### config.mk
export PLATFORM = ihp-sg13g2
export DESIGN_NAME = hazard_unit
export DESIGN_NICKNAME = d
export VERILOG_FILES = /design/src/rtl/hazard_unit.sv
export SDC_FILE = /design/constraint.sdc
export NUM_CORES = 1
export LEC_CHECK = 0
export BUFFER_PORTS_ARGS = -buffer_cell sg13g2_buf_4
export CORE_ASPECT_RATIO = 0.6
export CORE_MARGIN = 17
export CORE_UTILIZATION = 45
export DETAILED_ROUTE_END_ITERATION = 12
export PLACE_DENSITY = 0.71
export SYNTH_ARGS = -nofsm -noshare
export SYNTH_HDL_FRONTEND = slang
export SYNTH_SLANG_ARGS = --single-unit
### constraint.sdc
create_clock -name clk -period 1.8 [get_ports clk]
set_input_delay 0.36 -clock clk [delete_from_list [all_inputs] [get_ports clk]]
set_output_delay 0.36 -clock clk [all_outputs]
set_load 0.05 [all_outputs]
### src/rtl/hazard_unit.sv
// hazard_unit: load-use stall and branch flush control for a 5-stage MIPS-style pipeline.
// Tracks whether the instruction now in ID/EX is a load and which register it writes.
// The ID-stage instruction stalls one cycle when it reads that register.
// A taken branch in EX flushes IF/ID. A flush wins over a stall in the same cycle.
// Ports:
//   clk, rst_n       - clock, asynchronous active-low reset
//   id_valid         - IF/ID holds a real instruction
//   id_opcode/rs/rt  - fields of the instruction in ID
//   ex_branch_taken  - BEQ in EX resolved taken this cycle
//   hazard_detected  - zero ID/EX control fields (combinational)
//   pc_write         - PC load enable (combinational)
//   ifid_write       - IF/ID load enable (combinational)
//   ifid_flush       - clear IF/ID to a NOP (combinational)
//   state            - registered FSM state: RUN=00, STALL=01, FLUSH=10
//   stall_cnt        - saturating count of load-use stall cycles
//   flush_cnt        - saturating count of branch flush cycles
module hazard_unit #(
  parameter int unsigned CNT_W = 16
) (
  input  logic             clk,
  input  logic             rst_n,
  input  logic             id_valid,
  input  logic [5:0]       id_opcode,
  input  logic [4:0]       id_rs,
  input  logic [4:0]       id_rt,
  input  logic             ex_branch_taken,
  output logic             hazard_detected,
  output logic             pc_write,
  output logic             ifid_write,
  output logic             ifid_flush,
  output logic [1:0]       state,
  output logic [CNT_W-1:0] stall_cnt,
  output logic [CNT_W-1:0] flush_cnt
);

  localparam logic [5:0] OP_RTYPE = 6'b000000;
  localparam logic [5:0] OP_BEQ   = 6'b000100;
  localparam logic [5:0] OP_SW    = 6'b101011;
  localparam logic [5:0] OP_LW    = 6'b100011;

  typedef enum logic [1:0] {
    ST_RUN   = 2'b00,
    ST_STALL = 2'b01,
    ST_FLUSH = 2'b10
  } state_e;

  state_e           state_q, state_d;
  logic             ex_load_q, ex_load_d;
  logic [4:0]       ex_rt_q, ex_rt_d;
  logic [CNT_W-1:0] stall_cnt_q, stall_cnt_d;
  logic [CNT_W-1:0] flush_cnt_q, flush_cnt_d;

  logic uses_rs, uses_rt;
  logic load_use, flush;

  // Source-register usage decode
  always_comb begin
    uses_rs = 1'b0;
    uses_rt = 1'b0;
    case (id_opcode)
      OP_RTYPE, OP_BEQ, OP_SW: begin
        uses_rs = 1'b1;
        uses_rt = 1'b1;
      end
      OP_LW:   uses_rs = 1'b1;
      default: ;
    endcase
  end

  // Hazard conditions, controls, and next-state logic
  always_comb begin
    // ex_load_q is already cleared during reset; gating flush with rst_n forces the idle controls
    load_use = id_valid & ex_load_q & (ex_rt_q != 5'd0) &
               ((uses_rs & (id_rs == ex_rt_q)) | (uses_rt & (id_rt == ex_rt_q)));
    flush    = rst_n & ex_branch_taken;

    hazard_detected = 1'b0;
    pc_write        = 1'b1;
    ifid_write      = 1'b1;
    ifid_flush      = 1'b0;
    state_d         = ST_RUN;
    stall_cnt_d     = stall_cnt_q;
    flush_cnt_d     = flush_cnt_q;

    if (flush) begin
      hazard_detected = 1'b1;
      ifid_flush      = 1'b1;
      state_d         = ST_FLUSH;
      if (flush_cnt_q != {CNT_W{1'b1}}) flush_cnt_d = flush_cnt_q + CNT_W'(1);
    end else if (load_use) begin
      hazard_detected = 1'b1;
      pc_write        = 1'b0;
      ifid_write      = 1'b0;
      state_d         = ST_STALL;
      if (stall_cnt_q != {CNT_W{1'b1}}) stall_cnt_d = stall_cnt_q + CNT_W'(1);
    end

    // The injected bubble never carries a load, so a stall lasts exactly one cycle
    ex_load_d = id_valid & (id_opcode == OP_LW) & ~hazard_detected;
    ex_rt_d   = id_rt;
  end

  // State and shadow registers
  always_ff @(posedge clk or negedge rst_n) begin
    if (!rst_n) begin
      state_q     <= ST_RUN;
      ex_load_q   <= 1'b0;
      ex_rt_q     <= 5'd0;
      stall_cnt_q <= '0;
      flush_cnt_q <= '0;
    end else begin
      state_q     <= state_d;
      ex_load_q   <= ex_load_d;
      ex_rt_q     <= ex_rt_d;
      stall_cnt_q <= stall_cnt_d;
      flush_cnt_q <= flush_cnt_d;
    end
  end

  assign state     = state_q;
  assign stall_cnt = stall_cnt_q;
  assign flush_cnt = flush_cnt_q;

endmodule

==> metrics.md, run 1 <==
| Metric | Value |
|---|---|
| Slew at the pin closest to its max-slew limit | `0.230 ns` |
| Sequential-to-total area share from yosys stat | `0.542` |
| Vertical extent of the die | `103 microns` |
| Combined area of all synthesized cells | `3620 sq um` |
| Chip width | `150 microns` |
| Logic pwr share | `0.149` |
| Inserted Clock Buffers | `9` |
| Die area | `15500 sq um` |
| # rows | `17` |
| Deepest level of the CTS H-tree | `3` |
| Total GRT Usage | `0.0591` |
| Placer congestion estimate | `0.476` |
| Post-CTS setup buffers | `0` |
| Total number of yosys warnings | `1` |
| Flip-flop cell with the highest count after synthesis | `sg13g2_dfrbpq_1` |
| Seq cells post-synth | `40` |
| Setup WS pre-CTS | `0.161 ns` |
| Maximum clock skew at final layout | `0.00727 ns` |
| Arrival time at the worst endpoint | `1.29 ns` |
| Most common cell after layout, fill and taps aside | `sg13g2_buf_4` |
| Clock latency on the worst-skew pair | `0.23 ns` |
| Total routed wirelength | `6440 microns` |
| Post-cts resize count | `0` |
| Wirelength per Cell | `24.4 microns` |
| Average footprint of a synthesized cell | `18.6 sq um` |
| Number of antenna violations at the first check in global routing | `0` |
| CTS Hold Buffers Added | `0` |
| Mapped Cells | `194` |
| Placeable Area | `7400 sq um` |
| Cell-internal power | `1.60 mW` |
| Setup repair after global routing missed its margin | `false` |
| Static leakage power | `208 nW` |
| Minimum clock period after layout | `1.65 ns` |
| Number of remaining DRC errors | `0` |
| Fraction of power spent switching nets | `0.208` |
| Starting DRC count in detailed routing | `95` |
| Peak fanout along the critical path | `6` |
| Sum of internal, switching and leakage power | `2.02 mW` |
| Final global-route overflow total | `0` |
| Final hold violation count | `0` |
| Total iterations of the first detailed-routing run | `4` |
| Final worst-path setup slack | `0.150 ns` |
| Sequential share of power | `0.665` |
| Synthesized net count | `214` |
| Total half-perimeter wirelength after legalization and detailed placement | `5180 microns` |
| Tap Count | `0` |
| Antenna diode count | `0` |
| Number of max-cap violations | `0` |
| Via count of the first global-routing pass | `1697` |
| Power per cell area | `440 nW/um^2` |
| Nature of the critical path startpoint | `primary input` |
| Setup violation total in the final timing report | `0` |
| Clock Pin Slew Worst Setup and Hold Paths | `0.05 ns` |
| Deepest clock path buffer count | `2` |
| Post-layout util | `0.619` |
| Area growth from synthesis to layout | `26.7%` |
| Number of clock sinks seen by CTS | `40` |
| I/O pin count | `58` |
| Total placed instance area | `4450 sq um` |
| Worst supply voltage drop on vdd | `0.00795 V` |
| Quantity of I/O buffers inserted on ports | `57` |
| Final clock period utilization by the worst path | `0.917` |
| Finished layout cell area | `4580 sq um` |
| Classification of the worst-slack hold path | `primary input to flip-flop` |
| Number of library cell types mapped by synthesis | `29` |
| Clock tree from TritonCTS | `done` |
| Worst path required time | `1.44 ns` |
| Most used cells in the layout excluding fill and tap cells | `66 x sg13g2_buf_4, 40 x sg13g2_dfrbpq_1, 20 x sg13g2_xor2_1` |
| Net switching power of the design | `0.420 mW` |
| Part of the power in the clock network | `0.187` |
| Average via count per standard cell | `5.98` |
| Outcome | `finished, final reports clean` |
| Maximum number of pins on one net before global-route repair | `9` |
| Total negative slack for setup checks | `0 ns` |
| Final count of pins violating max slew | `0` |
| Global-route wire length before repair | `10200 microns` |
| Total Nets Final | `286` |
| Detail Route Antenna Nets | `0` |
| Relative slew slack | `0.908` |
| Pins over their fanout limit | `0` |
| Vias after detailed routing | `1580` |
| Library cell used as clock root buffer | `sg13g2_buf_4` |
| Category of the most critical setup path | `primary input to primary output` |
| Starting density of the core | `0.488` |
| Crit path capture type | `primary output` |
| Share of cells above drive strength 1 | `0.269` |
| Maximum operating frequency | `606 MHz` |
kinds of logic (layout without fill, tap and decap cells):
kind of cell	after synthesis	count (layout)	synth area share
compound gates	17	17	0.0451
xor+xnor	31	31	0.124
buf+inv	16	86	0.0331
flops	40	40	0.542
mux	3	3	0.0156
simple gates	87	87	0.240
path summary, 6_finish.rpt:
kind / start / to / slack, ns / cells past startpoint
min reg2reg: flush_cnt[5] / flush_cnt[5] / 0.29 / 1
max in group asynchronous: rst_n / stall_cnt[13] / 0.75 / 4
max: id_opcode[1] / hazard_detected / 0.15 / 7
max reg2reg: flush_cnt[0] / flush_cnt[15] / 0.40 / 5
min in group asynchronous: rst_n / flush_cnt[9] / 0.34 / 1
min: id_rt[2] / ex_rt_q[2] / 0.22 / 1
power groups by stage:
stage | clock [mW] | combinational [mW] | sequential (mW)
CTS | 0.388 | 0.304 | 1.34
floorplan | 0 | 0.0649 | 1.45
detailed placement | 0 | 0.304 | 1.36
finish | 0.377 | 0.299 | 1.34
global placement | 0 | 0.302 | 1.35
global route | 0.419 | 0.316 | 1.35
area by class of cell:
type / instances / area [sq um]
clock buffers: 9 / 131
fillers: 369 / 2820
inverters: 10 / 54.4
multi-input cells: 138 / 1540
flip-flops and latches: 40 / 1960
repair buffers: 67 / 902
worst max-delay path, cell delays in order:
cell and delay (ns):
sg13g2_buf_4 0.07, sg13g2_nor2b_1 0.14, sg13g2_a21oi_1 0.12, sg13g2_or2_1 0.14
sg13g2_buf_1 0.12, sg13g2_o21ai_1 0.16, sg13g2_buf_4 0.17
registers in the layout, summed over array words and instances, names as in the netlist:
name / count
stall_cnt: 16
ex_load_q: 1
flush_cnt: 16
state: 2
ex_rt_q: 5
per-layer routing:
| metal | track usage | routed length [microns] | share of wire |
|---|---|---|---|
| Metal2 | 0.131 | 3020 | 0.47 |
| Metal3 | 0.106 | 3260 | 0.51 |
| Metal4 | 0.00118 | 160 | 0.025 |
| Metal5 | 0 | 1 | 0.00016 |
cell usage after synthesis (5+ instances only):
| cell type | count | area share |
|---|---|---|
| sg13g2_nor2_1 | 11 | 0.022 |
| sg13g2_inv_1 | 10 | 0.015 |
| sg13g2_o21ai_1 | 5 | 0.013 |
| sg13g2_xnor2_1 | 11 | 0.044 |
| sg13g2_nand3_1 | 12 | 0.030 |
| sg13g2_and4_1 | 5 | 0.020 |
| sg13g2_nand2_1 | 13 | 0.026 |
| sg13g2_or2_1 | 5 | 0.013 |
| sg13g2_dfrbpq_1 | 40 | 0.54 |
| sg13g2_xor2_1 | 20 | 0.080 |
| sg13g2_a21oi_1 | 9 | 0.023 |
| sg13g2_nor4_1 | 8 | 0.024 |
| sg13g2_nor3_1 | 10 | 0.025 |
through the flow:
stage / hold WS [ns] / std cells
floorplan: 0.392 / 194
global placement: 0.282 / 255
detailed placement: 0.283 / 255
CTS: 0.205 / 264
global route: 0.187 / 264
finish: 0.217 / 264
Power figures use the tool's default switching activity.
==> run 2, diff against run 1 <==
--- a/config.mk
+++ b/config.mk
@@ -8,9 +8,9 @@
 export BUFFER_PORTS_ARGS = -buffer_cell sg13g2_buf_4
 export CORE_ASPECT_RATIO = 0.6
 export CORE_MARGIN = 17
-export CORE_UTILIZATION = 45
+export CORE_UTILIZATION = 53
 export DETAILED_ROUTE_END_ITERATION = 12
-export PLACE_DENSITY = 0.71
+export PLACE_DENSITY = 0.81
 export SYNTH_ARGS = -nofsm -noshare
 export SYNTH_HDL_FRONTEND = slang
 export SYNTH_SLANG_ARGS = --single-unit
==> run 2 against run 1 <==
Global-route usage up 1.3 points; critical endpoint is now ifid_write; highest routed layer is now Metal4; critical path type unchanged; critical path depth unchanged; sequential share of layout area is the same.
==> metrics.md, run 2 (synthesized netlist as in run 1, its figures left out) <==
| Metric | Value |
|---|---|
| Worst-case hold slack | `0.229 ns` |
| Number of max-cap violations | `0` |
| Deepest clock path buffer count | `2` |
| Outcome | `finished, final reports clean` |
| Vertical extent of the die | `98.0 microns` |
| Static leakage power | `144 nW` |
| Starting DRC count in detailed routing | `79` |
| Routed length on Metal4 | `121 microns` |
| Slew at the pin closest to its max-slew limit | `0.247 ns` |
| Average via count per standard cell | `6.07` |
| Placeable Area | `6420 sq um` |
| Depth of the worst hold-timing path | `1` |
| Library cell used as clock root buffer | `sg13g2_buf_4` |
| Total Nets Final | `286` |
| Post-CTS setup buffers | `0` |
| Final global-route overflow total | `0` |
| Launching point of the worst reg2reg path | `ex_rt_q[1]` |
| Critical path endpoint | `ifid_write` |
| Nature of the critical path startpoint | `primary input` |
| Total iterations of the first detailed-routing run | `4` |
| Destination of the worst register-to-register timing path | `stall_cnt[1]` |
| Arrival time at the worst endpoint | `1.34 ns` |
| Launch point of the worst path | `id_opcode[1]` |
| Total negative slack for setup checks | `0 ns` |
| Via count of the first global-routing pass | `1722` |
| Inserted Clock Buffers | `9` |
| Setup violation total in the final timing report | `0` |
| Relative slew slack | `0.902` |
| Worst r2r path cells | `9` |
| Classification of the worst-slack hold path | `primary input to flip-flop` |
| CTS Hold Buffers Added | `0` |
| Wirelength per Cell | `26.3 microns` |
| Peak fanout along the critical path | `7` |
| Global-route wire length before repair | `10900 microns` |
| Most common cell after layout, fill and taps aside | `sg13g2_buf_4` |
| Vias after detailed routing | `1603` |
| Final hold violation count | `0` |
| Uppermost routed layer | `Metal4` |
| Total routed wirelength | `6950 microns` |
| Most used cells in the layout excluding fill and tap cells | `66 x sg13g2_buf_4, 40 x sg13g2_dfrbpq_1, 20 x sg13g2_xor2_1` |
| Crit path capture type | `primary output` |
| Antenna diode count | `0` |
| Deepest level of the CTS H-tree | `3` |
| Final count of pins violating max slew | `0` |
| Worst supply voltage drop on vdd | `0.00535 V` |
| Die area | `13800 sq um` |
| Starting density of the core | `0.564` |
| Number of antenna violations at the first check in global routing | `0` |
| Share of cells above drive strength 1 | `0.269` |
| Clock Pin Slew Worst Setup and Hold Paths | `0.04 ns` |
| Pins over their fanout limit | `0` |
| Placer congestion estimate | `0.490` |
| Count of filler cells inserted in the layout | `304` |
| # rows | `16` |
| Maximum operating frequency | `587 MHz` |
| Power per cell area | `439 nW/um^2` |
| Detail Route Antenna Nets | `0` |
| Total GRT Usage | `0.0719` |
| Clock tree from TritonCTS | `done` |
| Number of remaining DRC errors | `0` |
| Final clock period utilization by the worst path | `0.946` |
| Worst path required time | `1.44 ns` |
| Clock latency on the worst-skew pair | `0.22 ns` |
| Area growth from synthesis to layout | `26.7%` |
| Metal2 Routed Length | `3260 microns` |
| Setup repair after global routing missed its margin | `false` |
| Worst reg-to-reg setup slack | `0.29 ns` |
| Number of clock sinks seen by CTS | `40` |
| Category of the most critical setup path | `primary input to primary output` |
| Detailed-routed wire length on Metal3 | `3560 microns` |
| Maximum number of pins on one net before global-route repair | `9` |
| Minimum clock period after layout | `1.70 ns` |
| I/O pin count | `58` |
| Quantity of I/O buffers inserted on ports | `57` |
| Chip width | `141 microns` |
| Total half-perimeter wirelength after legalization and detailed placement | `5740 microns` |
| Maximum clock skew at final layout | `0.00590 ns` |
| Tap Count | `0` |
## run 2: changes by cell type in the layout (fill, tap and decap cells not counted)
cell | previous run | this run
sg13g2_buf_1 | 9 | 10
sg13g2_buf_2 | 1 | 0
sg13g2_or2_2 | 0 | 1
sg13g2_or2_1 | 5 | 4
## run 2: how the worst min path moves through the flow
stage | start | endpoint
2_1_floorplan | id_rt[0] | ex_rt_q[0]
3_3_place_gp | stall_cnt[10] | stall_cnt[10]
3_5_place_dp | flush_cnt[5] | flush_cnt[5]
4_1_cts | id_rt[3] | ex_rt_q[3]
5_1_grt | id_rt[3] | ex_rt_q[3]
6_report | id_rt[3] | ex_rt_q[3]
## run 2: power breakdown
group | internal (mW) | total, mW | switching (mW)
Sequential | 1.29 | 1.34 | 0.0520
Clock | 0.183 | 0.369 | 0.186
Combinational | 0.125 | 0.304 | 0.179
Total | 1.60 | 2.01 | 0.417
## run 2: metrics by stage
step / worst slack, ns / power (mW) / instance area [sq um] / cells / utilization
global route: 0.0273 / 2.07 / 4580 / 264 / 0.714
detailed placement: 0.0994 / 1.66 / 4450 / 255 / 0.694
global placement: 0.136 / 1.66 / 4450 / 255 / 0.694
floorplan: 0.0458 / 1.52 / 3620 / 194 / -
finish: 0.0965 / 2.01 / 4580 / 264 / 0.714
CTS: 0.0939 / 2.02 / 4580 / 264 / 0.714
## run 2: area by class of cell
class | instances | area (sq um) | share of cell area
Sequential cell | 40 | 1960 | 0.428
Multi-Input combinational cell | 138 | 1540 | 0.336
Timing Repair Buffer | 67 | 900 | 0.196
Clock buffer | 9 | 131 | 0.0285
Inverter | 10 | 54.4 | 0.0119
## run 2: layer usage
layer,track usage,up-vias
Metal5,0,-
Metal4,0,0
Metal3,0.126,27
Metal2,0.166,729
Metal1,-,847
## run 2: repair_timing
item                                    CTS  global route
endpoints found under the hold margin     0             0
endpoints found under the setup margin    0             2
gates resized for setup                   0             1
## run 2: worst max-delay path, cell delays in order
cell and delay [ns]:
sg13g2_buf_4 0.07, sg13g2_nor2b_1 0.14, sg13g2_a21oi_1 0.13, sg13g2_or2_2 0.20, sg13g2_nand2b_1 0.15, sg13g2_or2_1 0.17
sg13g2_buf_4 0.12
==> run 3, diff against run 2 <==
--- a/config.mk
+++ b/config.mk
@@ -11,6 +11,7 @@
 export CORE_UTILIZATION = 53
 export DETAILED_ROUTE_END_ITERATION = 12
 export PLACE_DENSITY = 0.81
+export RECOVER_POWER = 100
 export SYNTH_ARGS = -nofsm -noshare
 export SYNTH_HDL_FRONTEND = slang
 export SYNTH_SLANG_ARGS = --single-unit
==> run 3 against run 2 <==
Die area unchanged; combinational power decreased by 16%; routed wire length increased by 0.19%; clock skew increased by 0.0015 ns; sequential cell count unchanged.
==> metrics.md, run 3 (synthesized netlist as in run 1, its figures left out) <==
| Metric | Value |
|---|---|
| Outcome | `finished, final reports clean` |
| Number of max-cap violations | `0` |
| Maximum number of pins on one net before global-route repair | `9` |
| Total routed wirelength | `6960 microns` |
| Die area | `13800 sq um` |
| Total GRT Usage | `0.0719` |
| # rows | `16` |
| Post-cts resize count | `0` |
| Cell mode on critical path | `sg13g2_buf_4` |
| Chip width | `141 microns` |
| Arrival time at the worst endpoint | `1.34 ns` |
| Metal2 Routed Length | `3180 microns` |
| Clock Pin Slew Worst Setup and Hold Paths | `0.05 ns` |
| Inserted Clock Buffers | `9` |
| Detail Route Antenna Nets | `0` |
| Clock tree from TritonCTS | `done` |
| Power per cell area | `457 nW/um^2` |
| Deepest clock path buffer count | `2` |
| Maximum clock skew at final layout | `0.00743 ns` |
| Final global-route overflow total | `0` |
| Setup repair after global routing missed its margin | `false` |
| Number of remaining DRC errors | `0` |
| Post-CTS setup buffers | `0` |
| Sum of internal, switching and leakage power | `1.96 mW` |
| Quantity of I/O buffers inserted on ports | `57` |
| Antenna diode count | `0` |
| I/O pin count | `58` |
| Most common cell after layout, fill and taps aside | `sg13g2_buf_1` |
| Clock latency on the worst-skew pair | `0.22 ns` |
| Category of the most critical setup path | `primary input to primary output` |
| Vias after detailed routing | `1642` |
| Cell with the biggest individual delay on the critical path | `sg13g2_or2_2` |
| Worst path required time | `1.44 ns` |
| Crit path capture type | `primary output` |
| Cell-by-cell listing of the critical path | `buf_4 > nor2b_1 > a21oi_1 > or2_2 > nand2b_1 > or2_1 > buf_4` |
| Placeable Area | `6420 sq um` |
| Library cell used as clock root buffer | `sg13g2_buf_4` |
| Routed length on Metal4 | `148 microns` |
| Number of clock sinks seen by CTS | `40` |
| Share of cells above drive strength 1 | `0.110` |
| Final count of pins violating max slew | `0` |
| Nature of the critical path startpoint | `primary input` |
| Tap Count | `0` |
| Total half-perimeter wirelength after legalization and detailed placement | `5740 microns` |
| Detailed-routed wire length on Metal3 | `3600 microns` |
| Maximum operating frequency | `588 MHz` |
| Classification of the worst-slack hold path | `primary input to flip-flop` |
| Final hold violation count | `0` |
| Relative slew slack | `0.856` |
| Setup violation total in the final timing report | `0` |
| Most used cells in the layout excluding fill and tap cells | `49 x sg13g2_buf_1, 40 x sg13g2_dfrbpq_1, 24 x sg13g2_buf_4` |
| Average via count per standard cell | `6.22` |
| Total negative slack for setup checks | `0 ns` |
| Peak fanout along the critical path | `7` |
| Area growth from synthesis to layout | `18.5%` |
| Minimum clock period after layout | `1.70 ns` |
| Wirelength per Cell | `26.4 microns` |
| Number of antenna violations at the first check in global routing | `0` |
| Slew at the pin closest to its max-slew limit | `0.361 ns` |
| Total Nets Final | `286` |
| Deepest level of the CTS H-tree | `3` |
| Final clock period utilization by the worst path | `0.944` |
| Static leakage power | `152 nW` |
| Total iterations of the first detailed-routing run | `4` |
| Worst supply voltage drop on vdd | `0.00630 V` |
| CP peak stage delay | `0.20 ns` |
| Global-route wire length before repair | `10900 microns` |
| Starting density of the core | `0.564` |
| Vertical extent of the die | `98.0 microns` |
| CTS Hold Buffers Added | `0` |
| Placer congestion estimate | `0.490` |
| Starting DRC count in detailed routing | `74` |
| Pins over their fanout limit | `0` |
| Via count of the first global-routing pass | `1722` |
## run 3: cell types whose count changed in the layout (fill, tap and decap cells not counted)
cell,delta
sg13g2_buf_1,+39
sg13g2_buf_2,+1
sg13g2_buf_4,-42
sg13g2_dlygate4sd2_1,+2
sg13g2_nor4_1,+1
sg13g2_nor4_2,-1
## run 3: per-stage QoR
| step | instance area [sq um] | utilization | worst slack (ns) | hold slack [ns] | instances |
|---|---|---|---|---|---|
| after floorplan | 3620 | - | 0.0458 | 0.392 | 194 |
| after global placement | 4450 | 0.694 | 0.136 | 0.283 | 255 |
| after detailed placement | 4450 | 0.694 | 0.0994 | 0.284 | 255 |
| after CTS | 4580 | 0.714 | 0.0939 | 0.222 | 264 |
| after global routing | 4280 | 0.668 | 0.0273 | 0.235 | 264 |
| final | 4280 | 0.668 | 0.100 | 0.251 | 264 |
## run 3: power breakdown
part,internal (mW),total (mW),switching [mW]
Sequential,1.29,1.34,0.0482
Combinational,0.0789,0.256,0.177
Clock,0.183,0.367,0.184
## run 3: path summary, 6_finish.rpt
| check | startpoint | endpoint | slack [ns] | depth (start not counted) |
|---|---|---|---|---|
| worst max register to register | flush_cnt[0] | flush_cnt[14] | 0.28 | 6 |
| max in group asynchronous | rst_n | flush_cnt[8] | 0.79 | 3 |
| worst max-delay path | id_opcode[1] | ifid_write | 0.10 | 7 |
| worst min register to register | flush_cnt[5] | flush_cnt[5] | 0.29 | 1 |
| worst min-delay path | id_rt[3] | ex_rt_q[3] | 0.25 | 1 |
| min in group asynchronous | rst_n | stall_cnt[2] | 0.47 | 1 |
## run 3: critical path: cells and delay by family
family	cells	cell delay, ns
buffers and inverters	2	0.19
AOI/OAI and AO/OA	1	0.13
and+or+nand+nor	4	0.65
## run 3: per-layer routing
| metal | GRT usage | share of wire | up-vias |
|---|---|---|---|
| Metal1 | - | - | 843 |
| Metal2 | 0.166 | 0.46 | 765 |
| Metal3 | 0.126 | 0.52 | 32 |
| Metal4 | 0 | 0.021 | 2 |
| Metal5 | 0 | 0.0047 | - |
## run 3: layout make-up
| cell class | instances | area, sq um |
|---|---|---|
| flip-flops and latches | 40 | 1960 |
| fillers | 336 | 2130 |
| repair buffers | 67 | 611 |
| multi-input cells | 138 | 1530 |
| clock buffers | 9 | 131 |
| inverters | 10 | 54.4 |
